The PDK used here is ASAP7 with modified .lib files: the timing, capacitance and power values were changed, while the .lef, .gds and wire RC files are unchanged. All results below are for the modified .lib, and differ from what the original PDK gives.

$ cat src/rtl/multi_chan_accum_pkg.sv
// ---------------------------------------------------------------------------
// multi_chan_accum_pkg
// Shared types and helpers for the multi-channel accumulator.
//   - ch_width()  : channel index width for a given channel count (min 1)
//   - state_t     : sequencer state (ST_RUN accepts samples, ST_FLUSH drains)
//   - out_rec_t   : output record (ch, sum, cnt, ovf, flush) sized for the
//                   default configuration (32-bit data, 4 channels, 16-bit
//                   counters)
// Optional feature macro used by the design: MULTI_CHAN_ACCUM_SAT_EN
// ---------------------------------------------------------------------------
package multi_chan_accum_pkg;

    function automatic int ch_width(input int num_ch);
        return (num_ch > 1) ? $clog2(num_ch) : 1;
    endfunction

    localparam int MCA_DATA_W = 32;
    localparam int MCA_NUM_CH = 4;
    localparam int MCA_CNT_W  = 16;
    localparam int MCA_CH_W   = ch_width(MCA_NUM_CH);

    typedef enum logic {
        ST_RUN   = 1'b0,
        ST_FLUSH = 1'b1
    } state_t;

    typedef struct packed {
        logic [MCA_CH_W-1:0]   ch;
        logic [MCA_DATA_W-1:0] sum;
        logic [MCA_CNT_W-1:0]  cnt;
        logic                  ovf;
        logic                  flush;
    } out_rec_t;

endpackage

$ cat src/rtl/multi_chan_accum_sat_add.sv
// ---------------------------------------------------------------------------
// accum_sat_add
// Combinational three-input adder: base + a + b.
// Default build wraps modulo 2^DATA_W and flags the carry on ovf.
// With MULTI_CHAN_ACCUM_SAT_EN defined the result clamps to all-ones on a
// carry or when the channel's sticky overflow bit is already set.
// Ports:
//   base, a, b : operands (DATA_W)
//   sticky     : channel already saturated (SAT build only)
//   sum        : result (DATA_W)
//   ovf        : overflow flag for this update
// ---------------------------------------------------------------------------
module accum_sat_add #(
    parameter int DATA_W = 32
) (
    input  logic [DATA_W-1:0] base,
    input  logic [DATA_W-1:0] a,
    input  logic [DATA_W-1:0] b,
`ifdef MULTI_CHAN_ACCUM_SAT_EN
    input  logic              sticky,
`endif
    output logic [DATA_W-1:0] sum,
    output logic              ovf
);

    // Two guard bits: three full-scale operands can carry into bit DATA_W+1.
    logic [DATA_W+1:0] full;
    logic              carry;

    always_comb begin
        full  = {2'b00, base} + {2'b00, a} + {2'b00, b};
        carry = |full[DATA_W+1:DATA_W];
    end

`ifdef MULTI_CHAN_ACCUM_SAT_EN
    always_comb begin
        ovf = carry | sticky;
        sum = ovf ? {DATA_W{1'b1}} : full[DATA_W-1:0];
    end
`else
    always_comb begin
        ovf = carry;
        sum = full[DATA_W-1:0];
    end
`endif

endmodule

$ cat src/rtl/multi_chan_accum.sv
// ---------------------------------------------------------------------------
// multi_chan_accum
// Multi-channel accumulator. Each accepted sample adds IN_A+IN_B into the
// selected channel (or restarts it with IN_CLR) and emits the updated total
// through a one-entry valid/ready output register. FLUSH_REQ starts a drain
// that emits every channel in order and clears it.
// Optional feature: MULTI_CHAN_ACCUM_SAT_EN (saturating accumulators with a
// sticky per-channel overflow bit); default build wraps.
// Ports:
//   CLK, RST_X            : clock, asynchronous active-low reset
//   IN_VALID/IN_READY     : sample handshake
//   IN_CH, IN_A, IN_B     : target channel and operands
//   IN_CLR                : restart channel with A+B, count 1
//   FLUSH_REQ             : request drain of all channels
//   OUT_VALID/OUT_READY   : output handshake
//   OUT_CH, OUT_SUM,
//   OUT_CNT, OUT_OVF,
//   OUT_FLUSH             : output record
//   BUSY                  : flush in progress
// ---------------------------------------------------------------------------
module multi_chan_accum
    import multi_chan_accum_pkg::*;
#(
    parameter int DATA_W = 32,
    parameter int NUM_CH = 4,
    parameter int CNT_W  = 16,
    localparam int CH_W  = ch_width(NUM_CH)
) (
    input  logic              CLK,
    input  logic              RST_X,
    input  logic              IN_VALID,
    output logic              IN_READY,
    input  logic [CH_W-1:0]   IN_CH,
    input  logic [DATA_W-1:0] IN_A,
    input  logic [DATA_W-1:0] IN_B,
    input  logic              IN_CLR,
    input  logic              FLUSH_REQ,
    output logic              OUT_VALID,
    input  logic              OUT_READY,
    output logic [CH_W-1:0]   OUT_CH,
    output logic [DATA_W-1:0] OUT_SUM,
    output logic [CNT_W-1:0]  OUT_CNT,
    output logic              OUT_OVF,
    output logic              OUT_FLUSH,
    output logic              BUSY
);

    // Output record at this instance's widths (the package record is fixed
    // to the default configuration).
    typedef struct packed {
        logic [CH_W-1:0]   ch;
        logic [DATA_W-1:0] sum;
        logic [CNT_W-1:0]  cnt;
        logic              ovf;
        logic              flush;
    } out_slot_t;

    logic [DATA_W-1:0] acc [NUM_CH];
    logic [CNT_W-1:0]  cnt [NUM_CH];
`ifdef MULTI_CHAN_ACCUM_SAT_EN
    logic [NUM_CH-1:0] sticky;
    logic              add_sticky;
`endif

    state_t            state;
    logic [CH_W-1:0]   idx;
    out_slot_t         slot;
    logic              slot_valid;

    logic              slot_free;
    logic              accept;
    logic [DATA_W-1:0] add_base;
    logic [DATA_W-1:0] add_sum;
    logic              add_ovf;

    // The slot can take a new record when empty or being drained this cycle.
    always_comb begin
        slot_free = !slot_valid || OUT_READY;
        IN_READY  = (state == ST_RUN) && slot_free && !FLUSH_REQ;
        accept    = IN_VALID && IN_READY;
        add_base  = IN_CLR ? '0 : acc[IN_CH];
    end

`ifdef MULTI_CHAN_ACCUM_SAT_EN
    // A restart discards the channel's saturated history.
    assign add_sticky = sticky[IN_CH] & ~IN_CLR;
`endif

    accum_sat_add #(
        .DATA_W (DATA_W)
    ) u_add (
        .base   (add_base),
        .a      (IN_A),
        .b      (IN_B),
`ifdef MULTI_CHAN_ACCUM_SAT_EN
        .sticky (add_sticky),
`endif
        .sum    (add_sum),
        .ovf    (add_ovf)
    );

    // Sequencer, channel state and output slot. Sample writes and flush
    // reads are mutually exclusive by state, so there is no port conflict on
    // the channel arrays. Back-to-back samples to one channel read the value
    // written on the previous edge directly from acc/cnt.
    always_ff @(posedge CLK or negedge RST_X) begin
        if (!RST_X) begin
            state      <= ST_RUN;
            idx        <= '0;
            slot_valid <= 1'b0;
            slot       <= '0;
            for (int i = 0; i < NUM_CH; i++) begin
                acc[i] <= '0;
                cnt[i] <= '0;
            end
`ifdef MULTI_CHAN_ACCUM_SAT_EN
            sticky     <= '0;
`endif
        end else begin
            case (state)
                ST_RUN: begin
                    if (accept) begin
                        acc[IN_CH]  <= add_sum;
                        cnt[IN_CH]  <= IN_CLR ? CNT_W'(1) : cnt[IN_CH] + 1'b1;
`ifdef MULTI_CHAN_ACCUM_SAT_EN
                        sticky[IN_CH] <= add_ovf;
`endif
                        slot.ch     <= IN_CH;
                        slot.sum    <= add_sum;
                        slot.cnt    <= IN_CLR ? CNT_W'(1) : cnt[IN_CH] + 1'b1;
                        slot.ovf    <= add_ovf;
                        slot.flush  <= 1'b0;
                        slot_valid  <= 1'b1;
                    end else begin
                        if (slot_free) begin
                            slot_valid <= 1'b0;
                        end
                        if (FLUSH_REQ) begin
                            state <= ST_FLUSH;
                            idx   <= '0;
                        end
                    end
                end
                ST_FLUSH: begin
                    if (slot_free) begin
                        slot.ch    <= idx;
                        slot.sum   <= acc[idx];
                        slot.cnt   <= cnt[idx];
                        slot.ovf   <= 1'b0;
                        slot.flush <= 1'b1;
                        slot_valid <= 1'b1;
                        acc[idx]   <= '0;
                        cnt[idx]   <= '0;
`ifdef MULTI_CHAN_ACCUM_SAT_EN
                        sticky[idx] <= 1'b0;
`endif
                        if (idx == CH_W'(NUM_CH - 1)) begin
                            state <= ST_RUN;
                            idx   <= '0;
                        end else begin
                            idx <= idx + 1'b1;
                        end
                    end
                end
                default: begin
                    state <= ST_RUN;
                    idx   <= '0;
                end
            endcase
        end
    end

    always_comb begin
        OUT_VALID = slot_valid;
        OUT_CH    = slot.ch;
        OUT_SUM   = slot.sum;
        OUT_CNT   = slot.cnt;
        OUT_OVF   = slot.ovf;
        OUT_FLUSH = slot.flush;
        BUSY      = (state == ST_FLUSH);
    end

endmodule

$ cat config.mk
export PLATFORM = asap7
export DESIGN_NAME = multi_chan_accum
export DESIGN_NICKNAME = d
export VERILOG_FILES = /design/src/rtl/multi_chan_accum_pkg.sv /design/src/rtl/multi_chan_accum_sat_add.sv /design/src/rtl/multi_chan_accum.sv
export SDC_FILE = /design/constraint.sdc
export NUM_CORES = 1
export LEC_CHECK = 0
export BUFFER_PORTS_ARGS = -buffer_cell BUFx2_ASAP7_75t_R
export CORE_UTILIZATION = 68
export CORNER = TC
export CTS_CLUSTER_SIZE = 30
export DETAILED_ROUTE_END_ITERATION = 8
export PLACE_DENSITY = 0.89
export SETUP_SLACK_MARGIN = 20.0
export SYNTH_ARGS = -nofsm -noshare
export SYNTH_HDL_FRONTEND = slang
export SYNTH_SLANG_ARGS = --single-unit
export TC_NLDM_LIB_FILES = /design/modified/asap7sc7p5t_AO_RVT_TT_nldm_211120.lib /design/modified/asap7sc7p5t_INVBUF_RVT_TT_nldm_220122.lib /design/modified/asap7sc7p5t_OA_RVT_TT_nldm_211120.lib /design/modified/asap7sc7p5t_SIMPLE_RVT_TT_nldm_211120.lib /design/modified/asap7sc7p5t_SEQ_RVT_TT_nldm_220123.lib
$ cat constraint.sdc
# times in ps, capacitances in fF
create_clock -name CLK -period 1420 [get_ports CLK]
set_input_delay 142 -clock CLK [delete_from_list [all_inputs] [get_ports CLK]]
set_output_delay 142 -clock CLK [all_outputs]
set_load 5 [all_outputs]
$ cat asap7_excerpts/config.mk
# Excerpt of asap7/config.mk
# The design's config.mk overrides what is set with ?=.
export DONT_USE_CELLS          = *x1p*_ASAP7* *xp*_ASAP7*
export DONT_USE_CELLS          += SDF* ICG*
export PLACE_DENSITY ?= 0.60
export MIN_ROUTING_LAYER       ?= M2
export MIN_CLK_ROUTING_LAYER   ?= M4
export MAX_ROUTING_LAYER       ?= M7
$ cat asap7_excerpts/tech.lef
# Excerpt of asap7/lef/asap7_tech_1x_201209.lef
LAYER M2
  TYPE ROUTING ;
  DIRECTION HORIZONTAL ;
  WIDTH 0.018 ;
  PITCH 0.045 0.036 ;
END M2
LAYER M3
  TYPE ROUTING ;
  DIRECTION VERTICAL ;
  PITCH 0.036 ;
  WIDTH 0.018 ;
END M3
LAYER M4
  TYPE ROUTING ;
  DIRECTION HORIZONTAL ;
  PITCH 0.048 ;
  WIDTH 0.024 ;
END M4
LAYER M5
  TYPE ROUTING ;
  DIRECTION VERTICAL ;
  PITCH 0.048 ;
  WIDTH 0.024 ;
END M5
LAYER M6
  TYPE ROUTING ;
  DIRECTION HORIZONTAL ;
  PITCH 0.064 ;
  WIDTH 0.032 ;
END M6
LAYER M7
  TYPE ROUTING ;
  DIRECTION VERTICAL ;
  PITCH 0.064 ;
  WIDTH 0.032 ;
  TYPE ROUTING ;
  DIRECTION VERTICAL ;
END M7
# Excerpt of asap7/lef/asap7sc7p5t_28_R_1x_220121a.lef
SITE asap7sc7p5t
  CLASS CORE ;
  SIZE 0.054 BY 0.270 ;
END asap7sc7p5t
$ cat asap7_excerpts/setRC.tcl
# Excerpt of asap7/setRC.tcl
# kohm/um and fF/um, for estimates until the routed wires are extracted.
set_layer_rc -layer M2 -resistance 4.62311E-02 -capacitance 1.84542E-01
set_layer_rc -layer M3 -resistance 3.63251E-02 -capacitance 1.53955E-01
set_layer_rc -layer M4 -resistance 2.03083E-02 -capacitance 1.89434E-01
set_layer_rc -layer M5 -resistance 1.93005E-02 -capacitance 1.71593E-01
set_layer_rc -layer M6 -resistance 1.18619E-02 -capacitance 1.76146E-01
set_layer_rc -layer M7 -resistance 1.25311E-02 -capacitance 1.47030E-01
set_wire_rc -signal -resistance 3.23151E-02 -capacitance 1.73323E-01
set_wire_rc -clock -resistance 5.13971E-02 -capacitance 1.44549E-01
$ cat asap7_excerpts/modified/cells.lib
/* Modified .lib (not the original ASAP7 values) */
/* An excerpt, not the whole library; the values are the modified ones that the flow read. It holds,
   for a selection of cell families, the type with the most instances after synthesis (run 1). It
   also covers part of the worst setup path after layout (run 1). Delay tables are given for some
   arcs of that path, cut to the rows and columns near its slews and loads. Of an arc's conditions,
   only those that set its delay on the path are kept. The other tables are samples, cut to their
   first index points. All files have the units and conditions of the first. Everything else is left
   out. */
/* /design/modified/asap7sc7p5t_AO_RVT_TT_nldm_211120.lib (modified) */
library (asap7sc7p5t_AO_RVT_TT_nldm_211120) {
  delay_model : table_lookup;
  capacitive_load_unit (1,ff);
  leakage_power_unit : "1pW";
  time_unit : "1ps";
  voltage_unit : "1V";
  input_threshold_pct_fall : 50;
  input_threshold_pct_rise : 50;
  nom_voltage : 0.7;
  output_threshold_pct_fall : 50;
  output_threshold_pct_rise : 50;
  slew_lower_threshold_pct_fall : 10;
  slew_lower_threshold_pct_rise : 10;
  slew_upper_threshold_pct_fall : 90;
  slew_upper_threshold_pct_rise : 90;
  lu_table_template (delay_template_7x7_x1) {
    variable_1 : input_net_transition;
    variable_2 : total_output_net_capacitance;
  }
  cell (AO21x1_ASAP7_75t_R) {
    area : 0.08748;
    leakage_power () {
      value : 59.4532;
    }
    pin (Y) {
      direction : output;
      function : "(A1 * A2) + (B)";
    }
    pin (A1) {
      direction : input;
      capacitance : 0.633868;
    }
    pin (A2) {
      direction : input;
      capacitance : 0.649823;
    }
    pin (B) {
      direction : input;
      capacitance : 0.65064;
    }
  }
  cell (AOI221x1_ASAP7_75t_R) {
    area : 0.20412;
    pin (Y) {
      direction : output;
      function : "(!A1 * !B1 * !C) + (!A1 * !B2 * !C) + (!A2 * !B1 * !C) + (!A2 * !B2 * !C)";
      timing () {
        related_pin : "B1";
        timing_sense : negative_unate;
        timing_type : combinational;
        when : "(A1 * !A2 * B2 * !C)";
        cell_fall (delay_template_7x7_x1) {
          index_1 ("10, 20");
          index_2 ("1.44, 2.88");
          values ( \
            "22.4555, 32.3803", \
            "26.1821, 36.2244" \
          );
        }
      }
    }
    pin (A1) {
      direction : input;
      capacitance : 1.0058;
    }
    pin (A2) {
      direction : input;
      capacitance : 0.952427;
    }
    pin (B1) {
      direction : input;
      capacitance : 1.00543;
    }
    pin (B2) {
      direction : input;
      capacitance : 0.95886;
    }
    pin (C) {
      direction : input;
      capacitance : 0.99095;
    }
  }
}
/* /design/modified/asap7sc7p5t_INVBUF_RVT_TT_nldm_220122.lib (modified) */
library (asap7sc7p5t_INVBUF_RVT_TT_nldm_211120) {
  lu_table_template (delay_template_7x7_x1) {
    variable_1 : input_net_transition;
    variable_2 : total_output_net_capacitance;
  }
  cell (BUFx2_ASAP7_75t_R) {
    area : 0.0729;
    leakage_power () {
      value : 98.2267;
    }
    pin (Y) {
      direction : output;
      function : "A";
    }
    pin (A) {
      direction : input;
      capacitance : 0.721277;
    }
  }
  cell (BUFx4_ASAP7_75t_R) {
    area : 0.10206;
    pin (Y) {
      direction : output;
      function : "A";
      timing () {
        related_pin : "A";
        timing_sense : positive_unate;
        timing_type : combinational;
        cell_fall (delay_template_7x7_x1) {
          index_1 ("5, 10");
          index_2 ("23.04, 46.08, 92.16");
          values ( \
            "37.7702, 53.5265, 84.4551", \
            "39.1444, 54.9102, 85.8663" \
          );
        }
      }
    }
    pin (A) {
      direction : input;
      capacitance : 0.727314;
    }
  }
  cell (INVx1_ASAP7_75t_R) {
    area : 0.04374;
    leakage_power () {
      value : 26.091;
    }
    pin (Y) {
      direction : output;
      function : "!A";
    }
    pin (A) {
      direction : input;
      capacitance : 0.768711;
    }
  }
  cell (INVx4_ASAP7_75t_R) {
    area : 0.08748;
    pin (Y) {
      direction : output;
      function : "!A";
      timing () {
        related_pin : "A";
        timing_sense : negative_unate;
        timing_type : combinational;
        cell_rise (delay_template_7x7_x1) {
          index_1 ("40, 80, 160");
          index_2 ("23.04, 46.08, 92.16");
          values ( \
            "52.5151, 82.3854, 142.541", \
            "70.8161, 101.929, 162.073", \
            "97.2668, 138.84, 202.219" \
          );
        }
      }
    }
    pin (A) {
      direction : input;
      capacitance : 2.8972;
    }
  }
}
/* /design/modified/asap7sc7p5t_OA_RVT_TT_nldm_211120.lib (modified) */
library (asap7sc7p5t_OA_RVT_TT_nldm_211120) {
  lu_table_template (delay_template_7x7_x1) {
    variable_1 : input_net_transition;
    variable_2 : total_output_net_capacitance;
  }
  power_lut_template (power_template_7x7_x1) {
    variable_1 : input_transition_time;
    variable_2 : total_output_net_capacitance;
  }
  cell (OA211x2_ASAP7_75t_R) {
    area : 0.11664;
    leakage_power () {
      value : 126.757;
    }
    pin (Y) {
      direction : output;
      function : "(A1 * B * C) + (A2 * B * C)";
      internal_power () {
        related_pin : "C";
        when : "(!A1 * A2 * B)";
        rise_power (power_template_7x7_x1) {
          index_1 ("5, 10, 20");
          index_2 ("1.44, 2.88");
          values ( \
            "0.140487, 0.145102", \
            "0.139016, 0.143734", \
            "0.137968, 0.142324" \
          );
        }
      }
    }
    pin (A1) {
      direction : input;
      capacitance : 0.449045;
    }
    pin (A2) {
      direction : input;
      capacitance : 0.475555;
    }
    pin (B) {
      direction : input;
      capacitance : 0.362307;
    }
    pin (C) {
      direction : input;
      capacitance : 0.372098;
    }
  }
  cell (OAI21x1_ASAP7_75t_R) {
    area : 0.11664;
    pin (Y) {
      direction : output;
      function : "(!A1 * !A2) + (!B)";
      timing () {
        related_pin : "A2";
        timing_sense : negative_unate;
        timing_type : combinational;
        cell_rise (delay_template_7x7_x1) {
          index_1 ("40, 80");
          index_2 ("1.44, 2.88, 5.76");
          values ( \
            "18.6284, 24.2802, 34.2735", \
            "23.7948, 30.9052, 42.7209" \
          );
        }
      }
    }
    pin (A1) {
      direction : input;
      capacitance : 1.02341;
    }
    pin (A2) {
      direction : input;
      capacitance : 0.876297;
    }
    pin (B) {
      direction : input;
      capacitance : 1.15063;
    }
  }
}
/* /design/modified/asap7sc7p5t_SIMPLE_RVT_TT_nldm_211120.lib (modified) */
library (asap7sc7p5t_SIMPLE_RVT_TT_nldm_211120) {
  lu_table_template (delay_template_7x7_x1) {
    variable_1 : input_net_transition;
    variable_2 : total_output_net_capacitance;
  }
  power_lut_template (power_template_7x7_x1) {
    variable_1 : input_transition_time;
    variable_2 : total_output_net_capacitance;
  }
  cell (AND2x2_ASAP7_75t_R) {
    area : 0.08748;
    leakage_power () {
      value : 103.352;
    }
    pin (Y) {
      direction : output;
      function : "(A * B)";
    }
    pin (A) {
      direction : input;
      capacitance : 0.575158;
    }
    pin (B) {
      direction : input;
      capacitance : 0.626323;
    }
  }
  cell (AND5x1_ASAP7_75t_R) {
    area : 0.11664;
    pin (Y) {
      direction : output;
      function : "(A * B * C * D * E)";
      timing () {
        related_pin : "E";
        timing_sense : positive_unate;
        timing_type : combinational;
        cell_rise (delay_template_7x7_x1) {
          index_1 ("20, 40");
          index_2 ("5.76, 11.52");
          values ( \
            "57.5196, 78.9364", \
            "59.8426, 81.2762" \
          );
        }
      }
    }
    pin (A) {
      direction : input;
      capacitance : 0.61339;
    }
    pin (B) {
      direction : input;
      capacitance : 0.556518;
    }
    pin (C) {
      direction : input;
      capacitance : 0.555413;
    }
    pin (D) {
      direction : input;
      capacitance : 0.557126;
    }
    pin (E) {
      direction : input;
      capacitance : 0.600979;
    }
  }
  cell (MAJx2_ASAP7_75t_R) {
    area : 0.13122;
    leakage_power () {
      value : 141.582;
    }
    pin (Y) {
      direction : output;
      function : "(A * B) + (A * C) + (B * C)";
      timing () {
        related_pin : "A";
        timing_sense : positive_unate;
        timing_type : combinational;
        cell_rise (delay_template_7x7_x1) {
          index_1 ("5, 10, 20");
          index_2 ("1.44, 2.88");
          values ( \
            "26.822, 31.5815", \
            "28.6478, 33.3978", \
            "32.6515, 37.3829" \
          );
        }
      }
    }
    pin (A) {
      direction : input;
      capacitance : 0.573713;
    }
    pin (B) {
      direction : input;
      capacitance : 1.0826;
    }
    pin (C) {
      direction : input;
      capacitance : 0.92065;
    }
  }
  cell (NAND2x1_ASAP7_75t_R) {
    area : 0.08748;
    leakage_power () {
      value : 52.9166;
    }
    pin (Y) {
      direction : output;
      function : "(!A) + (!B)";
      timing () {
        related_pin : "A";
        timing_sense : negative_unate;
        timing_type : combinational;
        cell_rise (delay_template_7x7_x1) {
          index_1 ("5, 10");
          index_2 ("0.72, 1.44, 2.88");
          values ( \
            "10.6884, 13.7415, 19.6965", \
            "12.4553, 15.6086, 21.5437" \
          );
        }
      }
      internal_power () {
        related_pin : "B";
        rise_power (power_template_7x7_x1) {
          index_1 ("5, 10, 20");
          index_2 ("0.72, 1.44");
          values ( \
            "0.201651, 0.209672", \
            "0.193718, 0.200002", \
            "0.18587, 0.190652" \
          );
        }
      }
    }
    pin (A) {
      direction : input;
      capacitance : 0.970379;
    }
    pin (B) {
      direction : input;
      capacitance : 0.970524;
    }
  }
  cell (NOR2x1_ASAP7_75t_R) {
    area : 0.08748;
    leakage_power () {
      value : 45.1345;
    }
    pin (Y) {
      direction : output;
      function : "(!A * !B)";
      timing () {
        related_pin : "A";
        timing_sense : negative_unate;
        timing_type : combinational;
        cell_rise (delay_template_7x7_x1) {
          index_1 ("5, 10, 20");
          index_2 ("0.72, 1.44");
          values ( \
            "11.965, 15.582", \
            "13.9035, 17.549", \
            "16.9811, 21.0377" \
          );
        }
      }
    }
    pin (A) {
      direction : input;
      capacitance : 0.931265;
    }
    pin (B) {
      direction : input;
      capacitance : 0.945977;
    }
  }
  cell (OR3x1_ASAP7_75t_R) {
    area : 0.08748;
    leakage_power () {
      value : 36.551;
    }
    pin (Y) {
      direction : output;
      function : "(A) + (B) + (C)";
    }
    pin (A) {
      direction : input;
      capacitance : 0.709811;
    }
    pin (B) {
      direction : input;
      capacitance : 0.663674;
    }
    pin (C) {
      direction : input;
      capacitance : 0.664018;
    }
  }
  cell (OR4x1_ASAP7_75t_R) {
    area : 0.10206;
    pin (Y) {
      direction : output;
      function : "(A) + (B) + (C) + (D)";
      timing () {
        related_pin : "A";
        timing_sense : positive_unate;
        timing_type : combinational;
        cell_fall (delay_template_7x7_x1) {
          index_1 ("80, 160, 320");
          index_2 ("0.72, 1.44, 2.88");
          values ( \
            "47.8625, 51.8994, 58.6624", \
            "60.4857, 64.7712, 71.4161", \
            "79.1116, 83.6992, 90.6941" \
          );
        }
      }
    }
    pin (A) {
      direction : input;
      capacitance : 0.71541;
    }
    pin (B) {
      direction : input;
      capacitance : 0.662226;
    }
    pin (C) {
      direction : input;
      capacitance : 0.657332;
    }
    pin (D) {
      direction : input;
      capacitance : 0.680678;
    }
  }
  cell (TIEHIx1_ASAP7_75t_R) {
    area : 0.04374;
    leakage_power () {
      value : 0.5261;
    }
    pin (H) {
      direction : output;
      function : "1";
    }
  }
  cell (XNOR2x1_ASAP7_75t_R) {
    area : 0.17496;
    pin (Y) {
      direction : output;
      function : "(A * B) + (!A * !B)";
      timing () {
        related_pin : "A";
        timing_sense : negative_unate;
        timing_type : combinational;
        when : "!B";
        cell_fall (delay_template_7x7_x1) {
          index_1 ("20, 40");
          index_2 ("2.88, 5.76");
          values ( \
            "15.5419, 22.8833", \
            "18.8165, 26.8918" \
          );
        }
      }
    }
    pin (A) {
      direction : input;
      capacitance : 1.3676;
    }
    pin (B) {
      direction : input;
      capacitance : 1.36472;
    }
  }
  cell (XNOR2x2_ASAP7_75t_R) {
    area : 0.16038;
    leakage_power () {
      value : 127.73;
    }
    pin (Y) {
      direction : output;
      function : "(A * B) + (!A * !B)";
    }
    pin (A) {
      direction : input;
      capacitance : 0.87539;
    }
    pin (B) {
      direction : input;
      capacitance : 0.846313;
    }
  }
}
/* /design/modified/asap7sc7p5t_SEQ_RVT_TT_nldm_220123.lib (modified) */
library (asap7sc7p5t_SEQ_RVT_TT_nldm_220123) {
  lu_table_template (delay_template_7x7) {
    variable_1 : input_net_transition;
    variable_2 : total_output_net_capacitance;
  }
  power_lut_template (passive_power_template_7x1) {
    variable_1 : input_transition_time;
  }
  cell (DFFASRHQNx1_ASAP7_75t_R) {
    area : 0.37908;
    leakage_power () {
      value : 147.163;
    }
    pin (QN) {
      direction : output;
      function : "IQN";
      timing () {
        related_pin : "CLK";
        timing_sense : non_unate;
        timing_type : rising_edge;
        cell_rise (delay_template_7x7) {
          index_1 ("5, 10, 20");
          index_2 ("0.72, 1.44, 2.88");
          values ( \
            "46.1574, 50.8253, 58.5014", \
            "47.7096, 52.376, 60.0574", \
            "50.7295, 55.4115, 63.0845" \
          );
        }
      }
    }
    pin (CLK) {
      direction : input;
      capacitance : 0.629543;
      internal_power () {
        when : "(!D * !RESETN * !SETN * !QN)";
        rise_power (passive_power_template_7x1) {
          index_1 ("5, 10, 20");
          values ( \
            "0.237642, 0.235056, 0.230713" \
          );
        }
      }
    }
    pin (D) {
      direction : input;
      capacitance : 0.763883;
    }
    pin (RESETN) {
      direction : input;
      capacitance : 1.00611;
    }
    pin (SETN) {
      direction : input;
      capacitance : 1.46805;
    }
    ff (IQN,IQNN) {
      clear : "!SETN";
      clocked_on : "CLK";
      next_state : "!D";
      preset : "!RESETN";
    }
  }
}
(results with the modified .lib)
# Use of the excerpt's cells after synthesis (run 1)

Instances and area:

| cell type                     | count | total area (µm²) |
|---|---|---|
| DFFASRHQNx1                   | 248   | 94.012 |
| INVx1                         | 241   | 10.541 |
| NAND2x1                       | 219   | 19.158 |
| OA211x2                       | 197   | 22.978 |
| AO21x1                        | 152   | 13.297 |
| BUFx2                         | 150   | 10.935 |
| AND2x2                        | 134   | 11.722 |
| XNOR2x2                       | 89    | 14.274 |
| NOR2x1                        | 66    | 5.774 |
| OR3x1                         | 47    | 4.112 |
| MAJx2                         | 42    | 5.511 |
| OAI21x1                       | 40    | 4.666 |
| OR4x1                         | 26    | 2.654 |
| AOI221x1                      | 9     | 1.837 |
| XNOR2x1                       | 6     | 1.050 |
| AND5x1                        | 4     | 0.467 |
| INVx4                         | 1     | 0.087 |
| TIEHIx1                       | 1     | 0.044 |
| types not in the excerpt (33) | 749   | 98.371 |
| total                         | 2,421 | 321.489 |

# Cell delays on the worst setup path of the routed design (run 1)

Extracted parasitics: loads include the wires, and delays are computed at the effective capacitance, not at the whole load.

Path kind: input port to flip-flop
Input arrival: 142.0 ps

Arc by arc:

| cell type | arc     | edge in and out | wire delay to the input (ps) | input transition (ps) | fanout | load capacitance (fF) | cell delay (ps) |
|---|---|---|---|---|---|---|---|
| BUFx4     | A to Y  | fall to fall    | 0.0                          | 0.2                   | 82     | 71.05                 | 45.6 |
| INVx4     | A to Y  | fall to rise    | 15.2                         | 131.2                 | 60     | 65.82                 | 135.9 |
| AOI211x1  | A2 to Y | rise to fall    | 30.6                         | 255.9                 | 6      | 4.10                  | 111.3 |
| OR4x1     | A to Y  | fall to fall    | 0.2                          | 130.4                 | 1      | 1.15                  | 58.3 |
| AO21x1    | A2 to Y | fall to fall    | 0.1                          | 18.8                  | 2      | 1.38                  | 30.6 |
| AO33x2    | A3 to Y | fall to fall    | 0.1                          | 20.8                  | 1      | 1.34                  | 54.7 |
| AOI221x1  | C to Y  | fall to rise    | 0.2                          | 17.7                  | 4      | 3.44                  | 38.0 |
| OA31x2    | A2 to Y | rise to rise    | 0.4                          | 71.3                  | 1      | 1.05                  | 37.3 |
| XNOR2x2   | A to Y  | rise to fall    | 0.1                          | 10.9                  | 3      | 2.09                  | 32.5 |
| XOR2x2    | B to Y  | fall to rise    | 0.1                          | 12.5                  | 6      | 5.63                  | 39.0 |
| AND5x1    | E to Y  | rise to rise    | 0.7                          | 27.2                  | 2      | 1.52                  | 42.6 |
| AND5x1    | E to Y  | rise to rise    | 0.1                          | 21.1                  | 1      | 1.08                  | 40.2 |
| AOI221x1  | B1 to Y | rise to fall    | 0.1                          | 17.7                  | 2      | 2.30                  | 31.1 |
| OAI21x1   | A2 to Y | fall to rise    | 0.5                          | 50.4                  | 3      | 3.27                  | 27.2 |
| AO221x2   | A1 to Y | rise to rise    | 0.8                          | 36.1                  | 3      | 4.10                  | 57.2 |
| XNOR2x1   | A to Y  | rise to fall    | 0.6                          | 32.6                  | 4      | 4.86                  | 22.4 |
| OAI22x1   | B2 to Y | fall to rise    | 0.8                          | 36.2                  | 1      | 1.03                  | 19.6 |

Arrival: 1,016.0 ps
Data required time: 1,467.2 ps
Slack: 451.1 ps

(results with the modified .lib)
==> flow_summary_export.csv, run 1 <==
group,metric,value,unit
run_status,status,"completed",
clock_tree,htree_num_levels,1,
placement,place_area,336,µm²
grt,grt_pass1_wl,12000,µm
timing,fin_skew,10.5,ps
detailed_routing,drtIter0Drc,855,
critical_path,cp_max_fo,82,
clock_tree,cts-root-buf,"BUFx8",
detailed_routing,route.detailed.drc,0,
timing,rsz0062_at_grt,"false",
cells_and_area,drive_gt1_share,34.2,%
cells_and_area,antenna_cells,0,
grt,grt.total_usage,16.4,%
floorplan,rows,80,
pwr,seqPwrFrac,23.5,%
synthesis,synth-seq-cells,248,
placement,globalplace.congestion,0.608,
timing,hold_violations,0,
critical_path,cp-start-kind,"input port",
floorplan,core,469,µm²
grt,grt_pass1_vias,22500,
pwr,swShare,50.2,%
timing,period_needed,969,ps
detailed_routing,vias_per_cell,9.17,
cells_and_area,layout_common_cells,"248 x DFFASRHQNx1, 248 x TIEHIx1, 237 x INVx1",
floorplan,dieHeight,23.7,µm
cells_and_area,final.fill_count,2372,
critical_path,worst_setup_path_end_kind,"flip-flop",
pwr,power.share.combinational,64.7,%
synthesis,yosysSeqAreaShare,29.2,%
timing,finalSetupTns,0,ps
synthesis,synth_xor_area_share,6.71,%
synthesis,syn_area,321,µm²
run,cap_violations,0,
clock_tree,cts_tree,"built",
clock_tree,clk_latency,73,ps
clock_tree,cts.clk_slew.worst_paths,18,ps
placement,portBuffers,126,
placement,dpl.hpwl,5600,µm
critical_path,crit_required,1467,ps
synthesis,synthFlopType,"DFFASRHQNx1",
clock_tree,postCtsResizedCells,0,
synthesis,synth_warnings,1,
grt,overflow,0,
synthesis,synth_comb_area_leader,"compound AO/OA/AOI/OAI gates",
synthesis,synth_cells,2421,
synthesis,synth_compound_area_share,36.2,%
synthesis,avgSynthCellArea,0.133,µm²
timing,setup-violations-final,0,
synthesis,synthAdderAreaFrac,1.78,%
cells_and_area,nets,2736,
clock_tree,numCtsBuffers,13,
pwr,power.internal,0.000635,W
clock_tree,holdBufCountCts,0,
grt,grt_max_degree,141,
floorplan,ios,127,
synthesis,async_flop_share,100,%
pwr,power_density,3740,nW/µm²
pwr,p_clk_share,11.8,%
cells_and_area,stdcell_area,341,µm²
synthesis,synthSimpleGateAreaFrac,18.8,%
critical_path,cp.arrival,1016,ps
detailed_routing,wl_per_cell,2.82,µm
timing,period_share,68.2,%
critical_path,path_class,"in2reg",
pwr,p_sw,0.000640,W
detailed_routing,antenna_left,0,
detailed_routing,drtPass1Iterations,4,
min_path,hold_class,"reg2reg",
timing,drv_slew,0,
clock_tree,clk_path_buf_depth,3,
timing,relSlewSlack,6.33,%
synthesis,ys_types,51,
timing,max_freq,1.03,GHz
detailed_routing,vias,25900,
pwr,p_leak,145,nW
floorplan,die_w,23.7,µm
detailed_routing,wirelength,7960,µm
cells_and_area,area_delta_synth_final,6.06,%
pwr,vdd_drop_max,1.89,mV
floorplan,die-area,564,µm²
clock_tree,cts.sinks,248,
clock_tree,postCtsSetupRepairBufs,0,
floorplan,start_util,68.6,%
timing,worst_pin_slew,300,ps
[worst paths after layout]
path	from	endpoint	slack [ps]	depth (start not counted)
setup / recovery	IN_CH[0]	acc[127]	451	17
hold / removal	OUT_SUM[13]	OUT_SUM[13]	51	1
setup reg to reg	acc[101]	acc[94]	713	16
hold reg to reg	OUT_SUM[13]	OUT_SUM[13]	51	1
max in group asynchronous	RST_X	OUT_SUM[31]	1121	3
min in group asynchronous	RST_X	acc[38]	73	1
[flip-flops by register name, summed over array words and instances (netlist names)]
signal,cells
BUSY,1
OUT_CH,2
OUT_CNT,16
OUT_FLUSH,1
OUT_OVF,1
OUT_SUM,32
OUT_VALID,1
acc,128
cnt,64
idx,2
[Yosys cell counts (17+ instances only)]
library cell	number	area share, %
AND2x2	134	3.6
AND3x1	63	1.7
AND4x1	33	1.0
AO211x2	40	2.9
AO21x1	152	4.1
AO221x1	17	0.77
AO32x1	123	4.5
AOI211x1	38	2.1
AOI21x1	51	1.9
BUFx2	150	3.4
DFFASRHQNx1	248	29
INVx1	241	3.3
MAJx2	42	1.7
NAND2x1	219	6.0
NOR2x1	66	1.8
OA211x2	197	7.1
OA21x2	125	4.0
OAI21x1	40	1.5
OAI22x1	84	3.8
OR2x2	33	0.90
OR3x1	47	1.3
OR4x1	26	0.83
XNOR2x2	89	4.4
XOR2x2	39	1.9
[area by class of cell]
| cell class | instances | area (µm²) | share of cell area [%] |
|---|---|---|---|
| Timing Repair Buffer | 144 | 11.9 | 3.50 |
| Inverter | 242 | 10.7 | 3.14 |
| Sequential cell | 248 | 94.0 | 27.6 |
| Clock buffer | 19 | 4.43 | 1.30 |
| Tie cell | 248 | 10.8 | 3.18 |
| Multi-Input combinational cell | 1766 | 204 | 59.9 |
| Clock inverter | 1 | 0.102 | 0.0299 |
| Tap cell | 160 | 4.67 | 1.37 |
[metrics by stage]
step                      hold WS (ps)  util [%]  setup slack, ps  power [W]  std cells
after floorplan                   49.6         -              670   0.000991       2668
after global placement            51.3      71.6              427    0.00110       2806
after detailed placement          51.6      71.6              412    0.00111       2806
after CTS                         51.0      72.5              481    0.00126       2826
after global routing              53.2      72.7              432    0.00131       2828
final                             50.8      72.7              451    0.00127       2828
[critical path: stages]
cell and delay, ps:
BUFx4 46, INVx4 136, AOI211x1 111, OR4x1 58
AO21x1 31, AO33x2 55, AOI221x1 38, OA31x2 37
XNOR2x2 32, XOR2x2 39, AND5x1 43, AND5x1 40
AOI221x1 31, OAI21x1 27, AO221x2 57, XNOR2x1 22
OAI22x1 20
[power groups by stage]
stage / Combinational, W / Clock, W / Sequential, W
after detailed placement: 0.000807 / 0 / 0.000302
after global routing: 0.000851 / 0.000155 / 0.000302
after floorplan: 0.000697 / 0 / 0.000294
final: 0.000825 / 0.000151 / 0.000299
after CTS: 0.000810 / 0.000150 / 0.000299
after global placement: 0.000796 / 0 / 0.000300
[cell families (layout without fill, tap and decap cells)]
kind of cell,Yosys count,after routing
buf+inv,406,406
fa+ha+maj,43,43
compound gates,931,931
other cells,1,248
flops,248,248
xor+xnor,134,134
simple gates,658,658
[routing by layer]
metal	part of all wire [%]	routed length, µm	GRT usage (%)	vias up
M1	-	-	-	9073
M2	30	2370	39.3	14100
M3	50	4010	34.8	2588
M4	18	1440	3.86	189
M5	1.8	143	1.75	6
M6	0.038	3	0	0
M7	0	0	0	-
No activity file was read; power rests on OpenSTA's default activity.
==> run 2: changes to the inputs <==
--- a/config.mk
+++ b/config.mk
@@ -6,11 +6,11 @@
 export NUM_CORES = 1
 export LEC_CHECK = 0
 export BUFFER_PORTS_ARGS = -buffer_cell BUFx2_ASAP7_75t_R
-export CORE_UTILIZATION = 68
+export CORE_UTILIZATION = 63
 export CORNER = TC
 export CTS_CLUSTER_SIZE = 30
 export DETAILED_ROUTE_END_ITERATION = 8
-export PLACE_DENSITY = 0.89
+export PLACE_DENSITY = 0.84
 export SETUP_SLACK_MARGIN = 20.0
 export SYNTH_ARGS = -nofsm -noshare
 export SYNTH_HDL_FRONTEND = slang
==> constraint.sdc (replaced) <==
# times in ps, capacitances in fF
create_clock -name CLK -period 980 [get_ports CLK]
set_input_delay 98 -clock CLK [delete_from_list [all_inputs] [get_ports CLK]]
set_output_delay 98 -clock CLK [all_outputs]
set_load 5 [all_outputs]
(results with the modified .lib)
==> run 2 against run 1 <==
Effect of this change:
- the run now ends with max-slew violations unresolved
- utilization down 5.0 points
- largest power group unchanged
- first-iteration DRC count down 11%
- count of clock-buffer cells in the layout down 2
- critical path type unchanged
- largest cell class unchanged
- worst setup slack worse by 310 ps
- non-clock buffer count up 4
==> flow_summary_export.csv, run 2 (same netlist as run 1, synthesis figures left out) <==
group,metric,value,unit
run_status,status,"finished with violations",
run_status,violations,"max-slew violations",
critical_path,reg2reg_from,"acc[5]",
floorplan,core,505,µm²
run,cap_violations,0,
critical_path,cp-start-kind,"input port",
clock_tree,postCtsSetupRepairBufs,0,
cells_and_area,nets,2740,
timing,hold_violations,0,
grt,overflow,0,
critical_path,worst_path_dominant_cell_family,"compound AO/OA/AOI/OAI gates",
timing,drv_slew,24,
placement,placed_cells,2817,
critical_path,path_class,"in2reg",
floorplan,rows,83,
cells_and_area,final_cells,2840,
critical_path,crit_cells,17,
critical_path,worst_r2r_path_depth,16,
floorplan,ios,127,
timing,finalSetupTns,0,ps
cells_and_area,layout_common_cells,"248 x DFFASRHQNx1, 248 x TIEHIx1, 237 x INVx1",
cells_and_area,final.fill_count,2561,
detailed_routing,wl_per_cell,2.84,µm
floorplan,die-area,605,µm²
timing,period_needed,840,ps
placement,globalplace.congestion,0.616,
min_path,hold_class,"in2async",
critical_path,cp.arrival,891,ps
pwr,p_leak,145,nW
clock_tree,cts-root-buf,"BUFx8",
grt,grt_pass1_wl,12200,µm
placement,portBuffers,126,
floorplan,start_util,63.7,%
floorplan,dieHeight,24.6,µm
critical_path,path_cells,"BUFx2 -> INVx3 -> OA211x2 -> OR4x1 -> AOI211x1 -> NOR3x1 -> AO22x2 -> OR5x1 -> AO21x1 -> AND2x4 -> XOR2x2 -> AND5x1 -> AOI221x1 -> OAI21x1 -> AO221x2 -> XNOR2x1 -> OAI22x1",
critical_path,worst_setup_path_end_kind,"flip-flop",
detailed_routing,route.detailed.drc,0,
detailed_routing,wirelength,8060,µm
timing,period_share,85.7,%
cells_and_area,area_delta_synth_final,6.28,%
grt,grt.total_usage,15.4,%
clock_tree,postCtsResizedCells,0,
detailed_routing,vias_per_cell,9.06,
critical_path,cp_num_buf_inv,2,
detailed_routing,drtPass1Iterations,4,
clock_tree,cts.sinks,248,
cells_and_area,largest_reg_flops,128,
detailed_routing,antenna_left,0,
timing,max_freq,1.19,GHz
critical_path,max_stage_delay,89,ps
critical_path,worst_path_max_delay_cell,"INVx3",
grt,grt_pass1_vias,22400,
grt,grt_max_degree,149,
critical_path,startpoint,"IN_CH[1]",
cells_and_area,regMostFlops,"acc",
clock_tree,numCtsBuffers,13,
cells_and_area,drive_gt1_share,34.3,%
timing,worst_pin_slew,330,ps
timing,rsz0062_at_grt,"false",
clock_tree,clk_latency,75,ps
timing,relSlewSlack,-3.03,%
critical_path,crit_required,1031,ps
clock_tree,holdBufCountCts,0,
critical_path,cp_max_fo,32,
placement,dpl.hpwl,5720,µm
clock_tree,clk_path_buf_depth,3,
pwr,vdd_drop_max,2.26,mV
pwr,power_density,5430,nW/µm²
detailed_routing,vias,25700,
clock_tree,cts_tree,"built",
cells_and_area,antenna_cells,0,
timing,fin_skew,9.89,ps
clock_tree,cts.clk_slew.worst_paths,20,ps
floorplan,die_w,24.6,µm
detailed_routing,drtIter0Drc,761,
clock_tree,htree_num_levels,1,
timing,setup-violations-final,0,
==> run 2: cell count changes in the layout (fill, tap and decap cells not counted) <==
cell       change
BUFx3          +3
BUFx6f         +3
BUFx2          -2
INVx3          +2
BUFx10         -1
BUFx24         -1
CKINVDCx8      +1
INVx8          +1
==> run 2: power breakdown <==
| group | internal, W | leakage, nW | switching (W) |
|---|---|---|---|
| clock network | 0.0000942 | 5.07 | 0.000133 |
| registers | 0.000341 | 19.2 | 0.0000998 |
| logic | 0.000485 | 121 | 0.000703 |
==> run 2: layout make-up <==
type,count,area [µm²],share of cell area (%)
tie,248,10.8,3.17
multi-input combinational,1766,204,59.8
inverter,242,10.7,3.14
clock inverter,5,0.714,0.209
tap,166,4.84,1.42
timing repair buffer,148,12.0,3.51
sequential,248,94.0,27.5
clock buffer,17,4.29,1.25
==> run 2: final timing paths <==
kind | to | slack (ps)
min in group CLK | BUSY | 45
max in group asynchronous | acc[68] | 768
setup reg to reg | acc[95] | 271
setup / recovery | acc[95] | 140
hold reg to reg | acc[127] | 51
hold / removal | cnt[37] | 28
==> run 2: through the flow <==
stage | instance area [µm²] | setup WS (ps) | hold slack, ps | utilization, % | power, W
floorplan | 332 | 274 | 49.6 | - | 0.00144
global placement | 336 | 103 | 51.1 | 66.6 | 0.00160
detailed placement | 336 | 90.1 | 52.0 | 66.6 | 0.00161
CTS | 341 | 166 | 43.3 | 67.6 | 0.00184
global route | 342 | 127 | 30.2 | 67.7 | 0.00191
finish | 342 | 140 | 28.0 | 67.7 | 0.00186
==> run 2: metal layers <==
metal	wire length (µm)	vias to the layer above	track usage, %
M7	0	-	0
M4	1410	168	4.10
M6	0	0	0
M5	176	0	2.39
M3	3970	2518	31.8
M2	2500	14000	37.0
M1	-	9082	-
==> run 2: worst reg2reg max path: stages (launching register included) <==
cell and delay (ps):
DFFASRHQNx1 65, NAND2x1 19, OA211x2 37, OA21x2 33, AO32x1 72, AO211x2 57
AO31x2 40, AO31x2 45, XNOR2x2 42, XOR2x2 38, AND5x1 41, AND5x1 41
AOI221x1 32, OAI21x1 28, AO221x2 58, XNOR2x1 23, OAI22x1 20
==> run 3: changes to the inputs <==
--- a/config.mk
+++ b/config.mk
@@ -11,6 +11,7 @@
 export CTS_CLUSTER_SIZE = 30
 export DETAILED_ROUTE_END_ITERATION = 8
 export PLACE_DENSITY = 0.84
+export RECOVER_POWER = 100
 export SETUP_SLACK_MARGIN = 20.0
 export SYNTH_ARGS = -nofsm -noshare
 export SYNTH_HDL_FRONTEND = slang
(results with the modified .lib)
==> run 3 against run 2 <==
Effect of this change:
- the flow finishes with violations (max-capacitance violations, max-slew violations)
- flip-flop and latch count did not move
- register-to-register slack got worse by 3 ps
- clock power barely moved
- cell count did not move
- via count barely moved
- global-route usage did not move
- worst setup slack got worse by 37 ps
- sequential share of layout area rose by 0.066 points
- wire length barely moved
- clock skew fell by 0.86 ps
- largest power group unchanged
==> flow_summary_export.csv, run 3 (same netlist as run 1, synthesis figures left out) <==
group,metric,value,unit
run_status,status,"finished with violations",
run_status,violations,"max-capacitance violations, max-slew violations",
detailed_routing,vias,25800,
grt,grt.total_usage,15.4,%
grt,grt_pass1_wl,12200,µm
detailed_routing,vias_per_cell,9.07,
floorplan,dieHeight,24.6,µm
timing,rsz0062_at_grt,"false",
detailed_routing,drtPass1Iterations,4,
pwr,vdd_drop_max,2.26,mV
critical_path,cp_num_buf_inv,3,
run,cap_violations,2,
critical_path,max_stage_delay,96,ps
clock_tree,cts_tree,"built",
critical_path,cp-start-kind,"input port",
clock_tree,holdBufCountCts,0,
timing,hold_violations,0,
pwr,seqPwrFrac,23.8,%
clock_tree,cts.clk_slew.worst_paths,18,ps
floorplan,die-area,605,µm²
floorplan,start_util,63.7,%
pwr,swShare,50.4,%
pwr,power.internal,0.000920,W
critical_path,worst_path_max_delay_cell,"INVx4",
timing,setup-violations-final,0,
min_path,hold_class,"in2reg",
cells_and_area,drive_gt1_share,34.2,%
clock_tree,numCtsBuffers,13,
pwr,power_density,5440,nW/µm²
timing,fin_skew,9.03,ps
clock_tree,clk_latency,74,ps
pwr,p_clk_share,12.3,%
cells_and_area,final.fill_count,2570,
timing,worst_pin_slew,573,ps
pwr,p_sw,0.000935,W
cells_and_area,layout_common_cells,"248 x DFFASRHQNx1, 248 x TIEHIx1, 238 x INVx1",
detailed_routing,drtIter0Drc,795,
clock_tree,cts.sinks,248,
critical_path,cp_max_fo,50,
floorplan,ios,127,
cells_and_area,nets,2740,
placement,globalplace.congestion,0.616,
floorplan,die_w,24.6,µm
clock_tree,cts-root-buf,"BUFx8",
critical_path,path_cells,"BUFx2 -> INVx4 -> BUFx3 -> AOI211x1 -> OA211x2 -> MAJx2 -> AO21x1 -> AO21x1 -> NOR2x1 -> AOI221x1 -> AND2x2 -> XOR2x2 -> AND5x1 -> AOI221x1 -> OAI21x1 -> AO221x1 -> XNOR2x1 -> OAI22x1",
timing,max_freq,1.14,GHz
grt,overflow,0,
detailed_routing,route.detailed.drc,0,
floorplan,rows,83,
cells_and_area,area_delta_synth_final,6.02,%
clock_tree,postCtsResizedCells,0,
timing,drv_slew,191,
timing,period_share,89.4,%
clock_tree,postCtsSetupRepairBufs,0,
critical_path,crit_required,1032,ps
cells_and_area,largest_reg_flops,128,
detailed_routing,wl_per_cell,2.84,µm
grt,grt_max_degree,149,
critical_path,path_class,"in2reg",
placement,dpl.hpwl,5720,µm
critical_path,worst_path_dominant_cell_family,"compound AO/OA/AOI/OAI gates",
cells_and_area,regMostFlops,"acc",
critical_path,cp.arrival,929,ps
timing,relSlewSlack,-79.2,%
timing,finalSetupTns,0,ps
pwr,power.share.combinational,63.9,%
floorplan,core,505,µm²
placement,portBuffers,126,
detailed_routing,wirelength,8060,µm
cells_and_area,utilization,67.5,%
critical_path,worst_setup_path_end_kind,"flip-flop",
cells_and_area,antenna_cells,0,
clock_tree,htree_num_levels,1,
detailed_routing,antenna_left,0,
pwr,p_leak,144,nW
grt,grt_pass1_vias,22400,
clock_tree,clk_path_buf_depth,3,
timing,period_needed,876,ps
run 3: power by group through the flow:
stage | combinational (W) | clock (W) | sequential (W)
after floorplan | 0.00101 | 0 | 0.000425
after global placement | 0.00115 | 0 | 0.000442
after detailed placement | 0.00117 | 0 | 0.000446
after CTS | 0.00117 | 0.000227 | 0.000440
after global routing | 0.00123 | 0.000235 | 0.000447
final | 0.00119 | 0.000227 | 0.000441
run 3: final cells by class:
cell class,instances,area (µm²),area share (%)
sequential,248,94.0,27.6
timing repair buffer,148,11.2,3.30
tap,166,4.84,1.42
inverter,242,10.7,3.14
multi-input combinational,1766,204,59.9
tie,248,10.8,3.18
clock buffer,17,4.29,1.26
clock inverter,5,0.714,0.210
run 3: worst reg2reg max path, delay by kind of cell (launching register included):
kind | cells | stage delay (ps)
buf+inv | 1 | 22
compound gates | 10 | 421
simple gates | 2 | 81
xor+xnor | 3 | 106
flops | 1 | 65
run 3: stage by stage:
step / total power [W] / hold WS (ps) / area, µm² / setup WS, ps / instances
3_3_place_gp: 0.00160 / 51.1 / 336 / 103 / 2817
5_1_grt: 0.00191 / 43.7 / 341 / 70.5 / 2840
4_1_cts: 0.00184 / 43.3 / 341 / 166 / 2839
3_5_place_dp: 0.00161 / 52.0 / 336 / 90.1 / 2817
2_1_floorplan: 0.00144 / 49.6 / 332 / 274 / 2668
6_report: 0.00186 / 46.2 / 341 / 104 / 2840
run 3: layer usage:
layer  GRT usage (%)  wire length (µm)  part of all wire, %  vias to the layer above
M1                 -                 -                    -                     9081
M2              37.0              2510                   31                    14000
M3              31.8              3960                   49                     2528
M4              4.10              1410                   17                      180
M5              2.39               185                  2.3                        2
M6                 0                 2                0.025                        0
M7                 0                 0                    0                        -
run 3: final timing paths:
kind | startpoint | end | slack (ps) | cells past startpoint
worst max-delay path | IN_CH[0] | acc[95] | 104 | 18
worst min-delay path | FLUSH_REQ | BUSY | 46 | 2
worst max register to register | acc[101] | acc[95] | 268 | 16
worst min register to register | acc[127] | acc[127] | 51 | 1
max in group asynchronous | RST_X | acc[39] | 395 | 3
min in group asynchronous | RST_X | OUT_CNT[6] | 113 | 1
